<file path="src/rtl/ray_dispatch_ctrl_if.sv">
// Host/lane-facing signal bundle of the ray dispatcher.
// The dispatcher uses the slave modport; the host and lanes drive through master.
interface ray_dispatch_ctrl_if #(
    parameter int LANES = 2,
    parameter int ID_W  = 32
);
    logic                  io_start;
    logic [ID_W-1:0]       io_num_rays;
    logic [LANES-1:0]      io_issue_valid;
    logic [LANES-1:0]      io_issue_ready;
    logic [ID_W-1:0]       io_issue_ray_id;
    logic [LANES-1:0]      io_done_valid;
    logic                  io_busy;
    logic                  io_rtp_finish;
    logic                  io_err;
    logic [63:0]           io_cycle_count;
    logic [ID_W-1:0]       io_rays_issued;
    logic [ID_W-1:0]       io_rays_retired;

    modport slave (
        input  io_start, io_num_rays, io_issue_ready, io_done_valid,
        output io_issue_valid, io_issue_ray_id, io_busy, io_rtp_finish, io_err,
               io_cycle_count, io_rays_issued, io_rays_retired
    );

    modport master (
        output io_start, io_num_rays, io_issue_ready, io_done_valid,
        input  io_issue_valid, io_issue_ray_id, io_busy, io_rtp_finish, io_err,
               io_cycle_count, io_rays_issued, io_rays_retired
    );
endinterface

</file>
<file path="src/rtl/ray_dispatch_ctrl.sv">
// Round-robin, credit-limited dispatch of ray IDs onto traversal lanes,
// with frame-completion detection and performance counters.
module ray_dispatch_ctrl #(
    parameter int LANES   = 2,
    parameter int CREDITS = 4,
    parameter int ID_W    = 32
) (
    input  logic               clock,
    input  logic               reset,
    ray_dispatch_ctrl_if.slave io
);
    localparam int OW = $clog2(CREDITS + 1);
    localparam int PW = (LANES > 1) ? $clog2(LANES) : 1;

    typedef enum logic [1:0] {S_IDLE, S_RUN, S_DRAIN, S_DONE} state_t;

    state_t                   r_state, w_state_nxt;
    logic [ID_W-1:0]          r_num, r_issued, r_retired, r_id;
    logic [63:0]              r_cyc;
    logic [PW-1:0]            r_ptr;
    logic [LANES-1:0][OW-1:0] r_out;
    logic [LANES-1:0]         r_vld;
    logic                     r_busy, r_finish, r_err;

    logic                     w_active, w_start_ok, w_fire_any, w_all_zero;
    logic [LANES-1:0]         w_fire, w_done_ok, w_done_bad, w_elig, w_vld_nxt;
    logic [LANES-1:0][OW-1:0] w_out_nxt;
    logic [ID_W-1:0]          w_iss_nxt, w_ret_inc, w_id_nxt;
    logic [PW-1:0]            w_ptr_nxt;
    logic                     w_busy_nxt, w_finish_nxt;

    assign w_active   = (r_state == S_RUN) || (r_state == S_DRAIN);
    assign w_start_ok = io.io_start && ((r_state == S_IDLE) || (r_state == S_DONE));

    // A done on a lane with nothing outstanding is still legal if that lane fires in the same cycle.
    for (genvar g = 0; g < LANES; g++) begin : g_lane
        assign w_fire[g]     = r_vld[g] & io.io_issue_ready[g];
        assign w_done_ok[g]  = w_active & io.io_done_valid[g] & ((r_out[g] != '0) | w_fire[g]);
        assign w_done_bad[g] = io.io_done_valid[g] & ~w_done_ok[g];
        // Retires free a credit only from the following cycle on.
        assign w_elig[g]     = (int'(r_out[g]) + int'(w_fire[g])) < CREDITS;
        assign w_out_nxt[g]  = (w_fire[g] & ~w_done_ok[g]) ? r_out[g] + OW'(1) :
                               (~w_fire[g] & w_done_ok[g]) ? r_out[g] - OW'(1) : r_out[g];
    end

    always_comb begin
        w_fire_any = |w_fire;
        w_all_zero = 1'b1;
        w_ret_inc  = '0;
        w_ptr_nxt  = r_ptr;
        for (int i = 0; i < LANES; i++) begin
            if (w_out_nxt[i] != '0) w_all_zero = 1'b0;
            if (w_done_ok[i]) w_ret_inc = w_ret_inc + ID_W'(1);
            if (w_fire[i]) w_ptr_nxt = PW'((i + 1) % LANES);
        end
        w_iss_nxt = r_issued + ID_W'(w_fire_any);
    end

    // Offer selection: held until it fires, then re-chosen from the advanced pointer.
    always_comb begin
        int j;
        j         = 0;
        w_vld_nxt = r_vld;
        w_id_nxt  = r_id;
        if (w_start_ok) begin
            w_vld_nxt = '0;
            w_id_nxt  = '0;
        end else if ((r_state != S_RUN) || (w_state_nxt != S_RUN)) begin
            w_vld_nxt = '0;
        end else if ((r_vld == '0) || w_fire_any) begin
            w_vld_nxt = '0;
            w_id_nxt  = w_iss_nxt;
            for (int i = 0; i < LANES; i++) begin
                j = (int'(w_ptr_nxt) + i) % LANES;
                if ((w_vld_nxt == '0) && w_elig[j]) w_vld_nxt[j] = 1'b1;
            end
        end
    end

    always_ff @(posedge clock or posedge reset) begin
        if (reset) r_state <= S_IDLE;
        else       r_state <= w_state_nxt;
    end

    always_comb begin
        w_state_nxt = r_state;
        case (r_state)
            S_IDLE, S_DONE: if (io.io_start) w_state_nxt = (io.io_num_rays == '0) ? S_DONE : S_RUN;
            S_RUN:          if (w_iss_nxt == r_num) w_state_nxt = S_DRAIN;
            S_DRAIN:        if (w_all_zero) w_state_nxt = S_DONE;
            default:        w_state_nxt = S_IDLE;
        endcase
    end

    always_comb begin
        w_busy_nxt   = (w_state_nxt == S_RUN) || (w_state_nxt == S_DRAIN);
        w_finish_nxt = (w_state_nxt == S_DONE);
    end

    always_ff @(posedge clock or posedge reset) begin
        if (reset) begin
            r_num     <= '0;
            r_issued  <= '0;
            r_retired <= '0;
            r_id      <= '0;
            r_cyc     <= '0;
            r_ptr     <= '0;
            r_out     <= '0;
            r_vld     <= '0;
            r_busy    <= 1'b0;
            r_finish  <= 1'b0;
            r_err     <= 1'b0;
        end else begin
            r_vld    <= w_vld_nxt;
            r_id     <= w_id_nxt;
            r_busy   <= w_busy_nxt;
            r_finish <= w_finish_nxt;
            if (w_done_bad != '0) r_err <= 1'b1;
            if (w_start_ok) begin
                r_num     <= io.io_num_rays;
                r_issued  <= '0;
                r_retired <= '0;
                r_cyc     <= '0;
                r_ptr     <= '0;
            end else if (w_active) begin
                r_issued  <= w_iss_nxt;
                r_retired <= r_retired + w_ret_inc;
                r_cyc     <= r_cyc + 64'd1;
                r_ptr     <= w_ptr_nxt;
                r_out     <= w_out_nxt;
            end
        end
    end

    assign io.io_issue_valid  = r_vld;
    assign io.io_issue_ray_id = r_id;
    assign io.io_busy         = r_busy;
    assign io.io_rtp_finish   = r_finish;
    assign io.io_err          = r_err;
    assign io.io_cycle_count  = r_cyc;
    assign io.io_rays_issued  = r_issued;
    assign io.io_rays_retired = r_retired;
endmodule

</file>
<file path="src/flat_wrapper.sv">
// flat-port wrapper written by rule: the top's interface ports become plain ports
module ray_dispatch_ctrl_flat 
#(
    parameter int LANES   = 2,
    parameter int CREDITS = 4,
    parameter int ID_W    = 32
)
  (clock, reset, io_io_start, io_io_num_rays, io_io_issue_ready, io_io_done_valid, io_io_issue_valid, io_io_issue_ray_id, io_io_busy, io_io_rtp_finish, io_io_err, io_io_cycle_count, io_io_rays_issued, io_io_rays_retired);
  ray_dispatch_ctrl_if #(.LANES(LANES), .ID_W(ID_W)) io_i ();
  input  logic clock;
  input  logic reset;
  input wire logic [$bits(io_i.io_start)-1:0] io_io_start;
  input wire logic [$bits(io_i.io_num_rays)-1:0] io_io_num_rays;
  input wire logic [$bits(io_i.io_issue_ready)-1:0] io_io_issue_ready;
  input wire logic [$bits(io_i.io_done_valid)-1:0] io_io_done_valid;
  output wire logic [$bits(io_i.io_issue_valid)-1:0] io_io_issue_valid;
  output wire logic [$bits(io_i.io_issue_ray_id)-1:0] io_io_issue_ray_id;
  output wire logic [$bits(io_i.io_busy)-1:0] io_io_busy;
  output wire logic [$bits(io_i.io_rtp_finish)-1:0] io_io_rtp_finish;
  output wire logic [$bits(io_i.io_err)-1:0] io_io_err;
  output wire logic [$bits(io_i.io_cycle_count)-1:0] io_io_cycle_count;
  output wire logic [$bits(io_i.io_rays_issued)-1:0] io_io_rays_issued;
  output wire logic [$bits(io_i.io_rays_retired)-1:0] io_io_rays_retired;
  assign io_i.io_start = io_io_start;
  assign io_i.io_num_rays = io_io_num_rays;
  assign io_i.io_issue_ready = io_io_issue_ready;
  assign io_i.io_done_valid = io_io_done_valid;
  assign io_io_issue_valid = io_i.io_issue_valid;
  assign io_io_issue_ray_id = io_i.io_issue_ray_id;
  assign io_io_busy = io_i.io_busy;
  assign io_io_rtp_finish = io_i.io_rtp_finish;
  assign io_io_err = io_i.io_err;
  assign io_io_cycle_count = io_i.io_cycle_count;
  assign io_io_rays_issued = io_i.io_rays_issued;
  assign io_io_rays_retired = io_i.io_rays_retired;
  ray_dispatch_ctrl #(.LANES(LANES), .CREDITS(CREDITS), .ID_W(ID_W)) u_core (.clock(clock), .reset(reset), .io(io_i));
endmodule
</file>
<file path="config.mk">
export PLATFORM = ihp-sg13g2
export DESIGN_NAME = ray_dispatch_ctrl_flat
export DESIGN_NICKNAME = d
export VERILOG_FILES = /design/src/rtl/ray_dispatch_ctrl_if.sv /design/src/rtl/ray_dispatch_ctrl.sv /design/src/flat_wrapper.sv
export SDC_FILE = /design/constraint.sdc
export NUM_CORES = 1
export LEC_CHECK = 0
export ABC_AREA = 0
export BUFFER_PORTS_ARGS = -buffer_cell sg13g2_buf_2
export CAP_MARGIN = 0
export CORE_ASPECT_RATIO = 0.75
export CORE_MARGIN = 30
export CORE_UTILIZATION = 58
export DETAILED_ROUTE_END_ITERATION = 8
export PLACE_DENSITY = 0.82
export SYNTH_ARGS = -nofsm -noshare
export SYNTH_HDL_FRONTEND = slang
export SYNTH_SLANG_ARGS = --single-unit
export TNS_END_PERCENT = 20
</file>
<file path="constraint.sdc">
create_clock -name clock -period 5.4 [get_ports clock]
set_input_delay 0.81 -clock clock [delete_from_list [all_inputs] [get_ports clock]]
set_output_delay 0.81 -clock clock [all_outputs]
set_load 0.1 [all_outputs]
</file>
==> results_dict.tcl, run 1 <==
set metrics [dict create \
    status "complete, no violations" \
    fmax_mhz 290 \
    antenna_found_initial 0 \
    finalHoldViolCount 0 \
    fp.dieH_um 231 \
    ys_seq_elements 206 \
    path_class "reg2reg" \
    io_buffers 203 \
    tritoncts "done" \
    vias 12149 \
    syn_area_um2 22700 \
    final_cell_mix "dfrbpq_1, buf_2, o21ai_1" \
    leakage_nw 948 \
    gp_congestion 0.558 \
    drtIter0Drc 808 \
    die_width_um 289 \
    metal4_length_mm 2.36 \
    drv_slew 0 \
    r2r_slack_ns 1.95 \
    max_slew_margin_pct 79.7 \
    cp.arrival_ns 3.63 \
    syn_inst 1510 \
    clockRootBuffer "buf_8" \
    multi_input_comb_area_um2 11300 \
    ir_drop_uv 4020 \
    synthSimpleGateAreaFrac_pct 27.5 \
    synth.area.mux_share_pct 4.71 \
    h-tree-depth 2 \
    finClkSkew_ns 0.0194 \
    cts_setup_buffers 0 \
    start_kind "flop" \
    routed_wl_mm 55.0 \
    p_sw_share_pct 31.5 \
    synth_comb_area_leader "simple AND/OR/NAND/NOR gates" \
    ios 204 \
    endpoint_kind "flop" \
    grt_usage_pct 10.3 \
    clkPwrFrac_pct 23.1 \
    synth_compound_area_share_pct 13.7 \
    setup_viol 0 \
    drt-metal2-wl_mm 26.3 \
    grt_first_pass_wirelength_mm 82.9 \
    path_clk_slew_ns 0.03 \
    drv_fanout 0 \
    firstDrtPassIters 5 \
    final_common_cell "dfrbpq_1" \
    seq_area_um2 10100 \
    critPathRequiredTime_ns 5.58 \
    worstMarginPinSlew_ns 0.508 \
    cellPowerDensity_nw_per_um2 210 \
    n_tap_cell 0 \
    power_mw 5.47 \
    final_nets 1800 \
    wl_metal3_mm 26.1 \
    cts_sinks 206 \
    hpwl_mm 44.5 \
    wl_per_cell_um 31.2 \
    drc 0 \
    p_sw_mw 1.72 \
    fill_cells 1935 \
    n_antenna_cell 0 \
    rsz0062_at_grt "false" \
    synthXorXnorAreaFrac_pct 3.57 \
    cap_violations 0 \
    grt_max_degree 9 \
    synth_fp_nets 1549 \
    antenna_left 0 \
    cts_hold_buf 0 \
    grt_pass1_vias 11781 \
    row_count 45 \
    cts_buffer_depth 3 \
    initial_core_util_pct 58.6 \
    drive_above_1_share_pct 13.9 \
    fin_crit_ns 3.45 \
    die_area_um2 66800 \
    areaGrowthSynthToFinish_pct 14.3 \
    clk_latency_ns 0.31 \
    cp_max_fo 8 \
    synth_cell_types 31 \
    cts_buffers 31 \
    sequentialPowerShare_pct 46.7 \
    power_frac_comb_pct 30.1 \
    yosys_warnings 1 \
    cts_resized 0 \
    period_share_pct 64.0 \
    core_area_um2 38800 \
    post_drt_via_cell_ratio 6.90 \
    setup_tns_ns 0 \
    seq_area_frac_synth_pct 44.4 \
    grt_remaining_overflow 0 \
    holdCritPathClass "reg2reg" \
    p_int_mw 3.74 \
    avgSynthCellArea_um2 15.1 \
]
==> worst max-delay path, stage by stage (launching register included) <==
cell and delay [ns]:
dfrbpq_1 0.29, nand4_1 0.42, nor4_1 0.50, buf_1 0.27, and2_1 0.16, mux2_1 0.18
a22oi_1 0.10, nand4_1 0.45, buf_1 0.24, buf_1 0.15, buf_1 0.15, buf_1 0.15
or4_1 0.22, nand3_1 0.04
==> cells in the mapped netlist <==
master | n | share of area (%)
or4_1 | 38 | 2.4
nor4_2 | 6 | 0.57
buf_2 | 21 | 0.84
nor3_2 | 2 | 0.14
inv_1 | 48 | 1.1
mux2_1 | 59 | 4.7
buf_8 | 1 | 0.10
a21oi_1 | 117 | 4.7
dfrbpq_1 | 206 | 44
xor2_1 | 22 | 1.4
buf_1 | 115 | 3.7
a21o_1 | 9 | 0.50
nor2_1 | 90 | 2.9
or2_1 | 7 | 0.28
nand4_1 | 58 | 2.8
and2_1 | 18 | 0.72
nand3_1 | 165 | 6.6
buf_4 | 6 | 0.38
nor3_1 | 25 | 1.0
xnor2_1 | 34 | 2.2
a221oi_1 | 8 | 0.51
and4_1 | 20 | 1.3
nand2_1 | 140 | 4.5
or3_1 | 2 | 0.11
o21ai_1 | 190 | 7.6
a22oi_1 | 9 | 0.43
nand3b_1 | 4 | 0.22
nand2b_1 | 30 | 1.2
nor2b_1 | 20 | 0.80
and3_1 | 20 | 1.1
nor4_1 | 20 | 0.96
==> per-layer routing <==
layer   track usage, %  part of all wire [%]  up-vias
Metal1               -                     -     6023
Metal3            18.0                    47      504
Metal5               0                  0.41        -
Metal4          0.0570                   4.3       27
Metal2            23.7                    48     5595
==> registers in the layout (all words and copies together) (netlist names), 2 cells and up <==
| name | count |
|---|---|
| u_core.io.io_cycle_count | 64 |
| u_core.io.io_issue_ray_id | 32 |
| u_core.io.io_issue_valid | 2 |
| u_core.io.io_rays_issued | 32 |
| u_core.io.io_rays_retired | 32 |
| u_core.r_num | 32 |
| u_core.r_out | 6 |
| u_core.r_state | 2 |
==> power groups by stage <==
stage / logic [mW] / registers, mW / clock network (mW)
after floorplan: 1.04 / 2.74 / 0
after global placement: 1.58 / 2.57 / 0
after detailed placement: 1.62 / 2.57 / 0
after CTS: 1.62 / 2.56 / 1.27
after global routing: 1.78 / 2.58 / 1.33
final: 1.65 / 2.56 / 1.26
==> worst paths after layout <==
path                       depth (start not counted)                             to                         from
setup reg to reg                                  13  u_core.io.io_issue_ray_id[19]  u_core.io.io_rays_issued[9]
max in group asynchronous                          7                u_core.r_num[3]                        reset
setup / recovery                                  13  u_core.io.io_issue_ray_id[19]  u_core.io.io_rays_issued[9]
hold reg to reg                                    2                   u_core.r_ptr                 u_core.r_ptr
min in group asynchronous                          2  u_core.io.io_rays_retired[31]                        reset
hold / removal                                     2                   u_core.r_ptr                 u_core.r_ptr
==> cell type report <==
type	count	area share (%)
Clock buffer	33	5.34
Clock inverter	1	0.0279
Inverter	48	1.01
Multi-Input combinational cell	1113	43.3
Sequential cell	206	38.8
Timing Repair Buffer	361	11.5
==> metrics by stage <==
| step | area (µm²) | hold WS [ns] | util, % | worst slack [ns] | std cells |
|---|---|---|---|---|---|
| after global routing | 26000 | 0.318 | 67.0 | 1.83 | 1762 |
| after global placement | 24600 | 0.288 | 63.4 | 1.91 | 1728 |
| after detailed placement | 24600 | 0.289 | 63.4 | 1.78 | 1728 |
| after CTS | 26000 | 0.298 | 67.0 | 2.10 | 1762 |
| after floorplan | 22700 | 0.270 | - | 0.891 | 1510 |
| final | 26000 | 0.297 | 67.0 | 1.95 | 1762 |
==> cells by family (layout without fill, tap and decap cells) <==
family / Yosys count / in the layout
xor+xnor: 56 / 56
simple gates: 665 / 665
flops: 206 / 206
buf+inv: 191 / 443
compound gates: 333 / 333
mux: 59 / 59
No activity file was read; power rests on OpenSTA's default activity.
==> inputs of run 2 (changes only) <==
ABC_AREA = 1   (was 0)
CORE_UTILIZATION = 51   (was 58)
PLACE_DENSITY = 0.79   (was 0.82)
clock period = 3.05 ns   (was 5.4 ns; I/O delays follow)
==> run 2 against run 1 <==
- the run now ends with setup timing unresolved
- cell count fell by 11%
- power is 86% higher
- first-iteration DRC count is 39% lower
- synthesized cell count is 22% lower
- sequential power up 84%
- critical path type is now in2reg
- routed wire length down 19%
- setup slack got worse by 2.2 ns
==> results_dict.tcl, run 2 <==
set metrics [dict create \
    final_area_um2 23200 \
    r2r_start "u_core.io.io_issue_valid[0]" \
    areaGrowthSynthToFinish_pct 25.5 \
    core_area_um2 35700 \
    clockRootBuffer "buf_8" \
    n_antenna_cell 0 \
    io_buffers 203 \
    post_drt_via_cell_ratio 5.91 \
    drc 0 \
    gp_congestion 0.561 \
    n_tap_cell 0 \
    drive_above_1_share_pct 19.0 \
    min_to "u_core.io.io_issue_ray_id[5]" \
    syn_area_um2 18500 \
    cp_max_fo 8 \
    cp.arrival_ns 3.48 \
    synth_top_cell_by_area "dfrbpq_1" \
    endpoint_kind "flop" \
    synth_top_area_share_pct 54.7 \
    place_area_um2 21400 \
    violations "setup timing" \
    fin_util_pct 65.0 \
    grt_first_pass_wirelength_mm 66.7 \
    fmax_mhz 303 \
    synthSimpleGateAreaFrac_pct 26.4 \
    ys_seq_elements 206 \
    die_width_um 280 \
    leakage_nw 938 \
    antenna_found_initial 0 \
    firstDrtPassIters 4 \
    grt_usage_pct 9.01 \
    r2r_slack_ns -0.22 \
    cellPowerDensity_nw_per_um2 438 \
    drv_slew 0 \
    seq_area_frac_synth_pct 54.7 \
    row_count 43 \
    regToRegEndpoint "u_core.io.io_issue_ray_id[3]" \
    path_class "in2reg" \
    setup_ws_ns -0.246 \
    avgSynthCellArea_um2 15.7 \
    setup_viol 38 \
    period_share_pct 108 \
    path_clk_slew_ns 0.03 \
    rsz0062_at_grt "true" \
    holdCritPathClass "reg2reg" \
    initial_core_util_pct 51.8 \
    synth_cell_types 31 \
    largest_reg_flops 64 \
    cts_buffers 31 \
    worstMarginPinSlew_ns 0.353 \
    final_nets 1614 \
    cts_buffer_depth 3 \
    grt_max_degree 9 \
    cp_top_family "simple AND/OR/NAND/NOR gates" \
    grt_pass1_vias 9464 \
    synth_compound_area_share_pct 8.92 \
    tritoncts "done" \
    grt_remaining_overflow 0 \
    fp.dieH_um 225 \
    worst-path-buf-inv 7 \
    synth.most_common_cell "nand2_1" \
    fin_crit_ns 3.30 \
    final_common_cell "nand2_1" \
    clk_latency_ns 0.30 \
    final_cell_mix "nand2_1, buf_2, dfrbpq_1" \
    status "finished, violations left" \
    synth_commonest_cells "nand2_1, dfrbpq_1, inv_1, nand3_1, nor2_1" \
    synthXorXnorAreaFrac_pct 2.60 \
    hpwl_mm 36.3 \
    drtIter0Drc 494 \
    die_area_um2 62900 \
    max_stage_delay_ns 0.16 \
    synth_comb_area_leader "simple AND/OR/NAND/NOR gates" \
    critPathRequiredTime_ns 3.23 \
    power_mw 10.2 \
    cts_sinks 206 \
    start_kind "input port" \
    synth.area.mux_share_pct 1.87 \
    ir_drop_uv 8730 \
    hp-start "u_core.io.io_issue_ray_id[5]" \
    synth_fp_nets 1211 \
    crit_slowest_cell "nand4_1" \
    max_slew_margin_pct 85.9 \
    synthTopCellsByArea "dfrbpq_1, nand2_1, nand3_1, a21oi_1, nor2_1" \
    fin_cells 1576 \
    ios 204 \
    wl_per_cell_um 28.4 \
    synth_ff_type "dfrbpq_1" \
    vias 9321 \
    placed_cells 1526 \
    syn_inst 1172 \
    yosys_warnings 1 \
    r2r_cells 28 \
    finClkSkew_ns 0.0135 \
    hold_depth 2 \
    finalHoldViolCount 0 \
    routed_wl_mm 44.7 \
    antenna_left 0 \
    h-tree-depth 2 \
    cap_violations 0 \
    drv_fanout 0 \
]
-- run 2: cell count changes in the layout (fill, tap and decap cells not counted), sizes merged, moves of 40 or more --
| cell | before | now |
|---|---|---|
| buf | 394 | 442 |
| nand3 | 165 | 99 |
| o21ai | 190 | 70 |
| mux2 | 59 | 19 |
| inv | 49 | 112 |
| nand2 | 140 | 255 |
-- run 2: kinds of logic (layout without fill, tap and decap cells) --
kind of cell              count (synthesis)  count (layout)
and+or+nand+nor                         587             587
DFF                                     206             206
AOI/OAI and AO/OA                       177             177
xor gates and xnor gates                 33              33
muxes                                    19              19
buffers and inverters                   150             554
-- run 2: worst max path at each step --
stage               cells past startpoint                   startpoint  slack, ns                       endpoint
finish                                 29         io_io_issue_ready[1]      -0.25   u_core.io.io_issue_ray_id[3]
global route                           27  u_core.io.io_issue_valid[0]      -0.45  u_core.io.io_issue_ray_id[25]
CTS                                    30         io_io_issue_ready[1]      -0.08  u_core.io.io_issue_ray_id[21]
detailed placement                     28         io_io_issue_ready[1]      -0.48  u_core.io.io_issue_ray_id[25]
global placement                       32         io_io_issue_ready[1]      -0.35  u_core.io.io_issue_ray_id[28]
floorplan                              30  u_core.io.io_issue_valid[0]      -0.54  u_core.io.io_issue_ray_id[14]
-- run 2: worst register-to-register path: cells and delay by family, from the launching register on --
kind	cells	stage delay (ns)
DFF	1	0.19
and+or+nand+nor	22	2.31
buffers and inverters	6	0.67
-- run 2: where the power goes --
| group | total, mW | internal [mW] | switching (mW) |
|---|---|---|---|
| sequential | 4.72 | 4.41 | 0.303 |
| clock | 2.24 | 1.45 | 0.789 |
| combinational | 3.20 | 1.02 | 2.18 |
-- run 2: layout make-up --
type	instances	area (µm²)
Clock buffer	33	1390
Clock inverter	1	7.26
Fill cell	1785	12500
Inverter	111	635
Multi-Input combinational cell	816	7430
Sequential cell	206	10100
Timing Repair Buffer	409	3610
-- run 2: through the flow --
| stage | setup slack [ns] | TNS (ns) | hold WS [ns] |
|---|---|---|---|
| floorplan | -0.536 | -19.97 | 0.268 |
| global placement | -0.352 | -12.30 | 0.277 |
| detailed placement | -0.479 | -16.85 | 0.283 |
| CTS | -0.0805 | -1.98 | 0.291 |
| global route | -0.454 | -16.62 | 0.302 |
| finish | -0.246 | -8.14 | 0.288 |
-- run 2: repair_timing --
item	in CTS	in global routing
pin swaps	3	8
gates cloned	0	0
setup buffers	9	9
gates resized for setup	12	25
setup endpoints to repair	36	47
hold buffers	0	0
-- run 2: layer usage --
layer	global-route usage [%]	routed length [µm]	vias to the layer above
Metal1	-	-	4843
Metal5	0	0	-
Metal4	0.0406	1070	0
Metal2	21.5	23400	4278
Metal3	15.1	20200	200
==> inputs of run 3 (changes only) <==
CORE_ASPECT_RATIO = 2   (was 0.75)
PLACE_DENSITY = 0.78   (was 0.79)
==> run 3 against run 2 <==
- the flow still finishes with violations (setup timing)
- largest power group unchanged
- final area grew 0.34%
- highest routed layer unchanged
- critical path type unchanged
- sequential power is essentially flat
- fmax grew 2.5%
- register-to-register slack gained 0.07 ns
==> results_dict.tcl, run 3 (synthesis results as in run 2) <==
set metrics [dict create \
    grt_usage_pct 9.02 \
    finClkSkew_ns 0.00829 \
    drc 0 \
    violations "setup timing" \
    cts_buffers 31 \
    clk_latency_ns 0.30 \
    areaGrowthSynthToFinish_pct 25.9 \
    endpoint_kind "flop" \
    placed_cells 1523 \
    grt_pass1_vias 9433 \
    fin_crit_ns 3.22 \
    seq_area_um2 10100 \
    crit_slowest_cell "nand4_1" \
    start_kind "input port" \
    cts_sinks 206 \
    worstMarginPinSlew_ns 0.384 \
    cp.arrival_ns 3.39 \
    holdCritPathClass "reg2reg" \
    setup_ws_ns -0.166 \
    die_width_um 195 \
    max_slew_margin_pct 84.7 \
    drive_above_1_share_pct 19.5 \
    fmax_mhz 311 \
    ios 204 \
    antenna_left 0 \
    final_nets 1615 \
    leakage_nw 949 \
    place_ws_ns -0.487 \
    n_antenna_cell 0 \
    post_drt_via_cell_ratio 6.00 \
    path_clk_slew_ns 0.03 \
    fill_cells 1805 \
    grt_max_degree 9 \
    routed_wl_mm 44.9 \
    cp_top_family "simple AND/OR/NAND/NOR gates" \
    final_cell_mix "nand2_1, buf_2, dfrbpq_1" \
    clockRootBuffer "buf_8" \
    initial_core_util_pct 51.4 \
    final_area_um2 23200 \
    wl_per_cell_um 28.4 \
    grt_first_pass_wirelength_mm 67.4 \
    core_area_um2 35900 \
    rsz0062_at_grt "true" \
    multi_input_comb_area_um2 7470 \
    hpwl_mm 35.5 \
    die_area_um2 64000 \
    cts_buffer_depth 3 \
    gp_congestion 0.570 \
    worst-path-buf-inv 7 \
    place_area_um2 21400 \
    path_class "in2reg" \
    grt_remaining_overflow 0 \
    setup_viol 35 \
    drtIter0Drc 510 \
    cp_max_fo 6 \
    row_count 71 \
    critPathRequiredTime_ns 3.23 \
    h-tree-depth 2 \
    period_share_pct 105 \
    finalHoldViolCount 0 \
    drv_fanout 0 \
    n_tap_cell 0 \
    drv_slew 0 \
    io_buffers 203 \
    cap_violations 0 \
    tritoncts "done" \
    largest_reg_flops 64 \
    r2r_slack_ns -0.15 \
    max_stage_delay_ns 0.16 \
    fp.dieH_um 329 \
    setup_tns_ns -5.21 \
    fin_util_pct 64.7 \
    final_common_cell "nand2_1" \
    cp.depth 31 \
    r2r_cells 30 \
    firstDrtPassIters 5 \
    hold_depth 2 \
    cellPowerDensity_nw_per_um2 436 \
    antenna_found_initial 0 \
    fin_cells 1577 \
    vias 9469 \
    status "finished, violations left" \
    ir_drop_uv 20500 \
]
[run 3: power breakdown]
part	internal (mW)	switching, mW
combinational	1.00	2.17
clock	1.45	0.773
sequential	4.42	0.324
total	6.87	3.27
[run 3: tightest hold or removal path, delay by kind of cell (launching register included)]
family | cells | cell delay, ns
flops | 1 | 0.18
simple gates | 2 | 0.09
[run 3: layout make-up]
class | count | area share, %
Clock buffer | 33 | 5.97
Clock inverter | 1 | 0.0312
Inverter | 111 | 2.73
Multi-Input combinational cell | 816 | 32.1
Sequential cell | 206 | 43.4
Timing Repair Buffer | 410 | 15.7
[run 3: path summary, 6_finish.rpt]
| kind | startpoint | to |
|---|---|---|
| worst min register to register | u_core.io.io_issue_ray_id[6] | u_core.io.io_issue_ray_id[6] |
| worst max register to register | u_core.io.io_issue_valid[1] | u_core.io.io_issue_ray_id[8] |
| worst min-delay path | u_core.io.io_issue_ray_id[6] | u_core.io.io_issue_ray_id[6] |
| worst max-delay path | io_io_issue_ready[1] | u_core.io.io_issue_ray_id[8] |
| min in group asynchronous | reset | u_core.r_out[2] |
| max in group asynchronous | reset | u_core.io.io_rays_retired[20] |
[run 3: metrics by stage]
step | hold slack [ns] | power [mW]
floorplan | 0.268 | 6.98
global placement | 0.280 | 7.71
detailed placement | 0.286 | 7.79
CTS | 0.292 | 10.1
global route | 0.306 | 10.5
finish | 0.296 | 10.1
[run 3: metal layers]
metal	vias up	wire length [µm]	global-route usage (%)
Metal3	246	21500	15.1
Metal2	4369	22100	21.6
Metal1	4854	-	-
Metal5	-	0	0
Metal4	0	1300	0.0139
[run 3: what timing repair did]
action,in CTS,in global routing
setup endpoints to repair,36,46
hold buffers,0,0
cloned,0,0
pin swaps,9,9
resized for setup,23,25
setup buffers,15,5
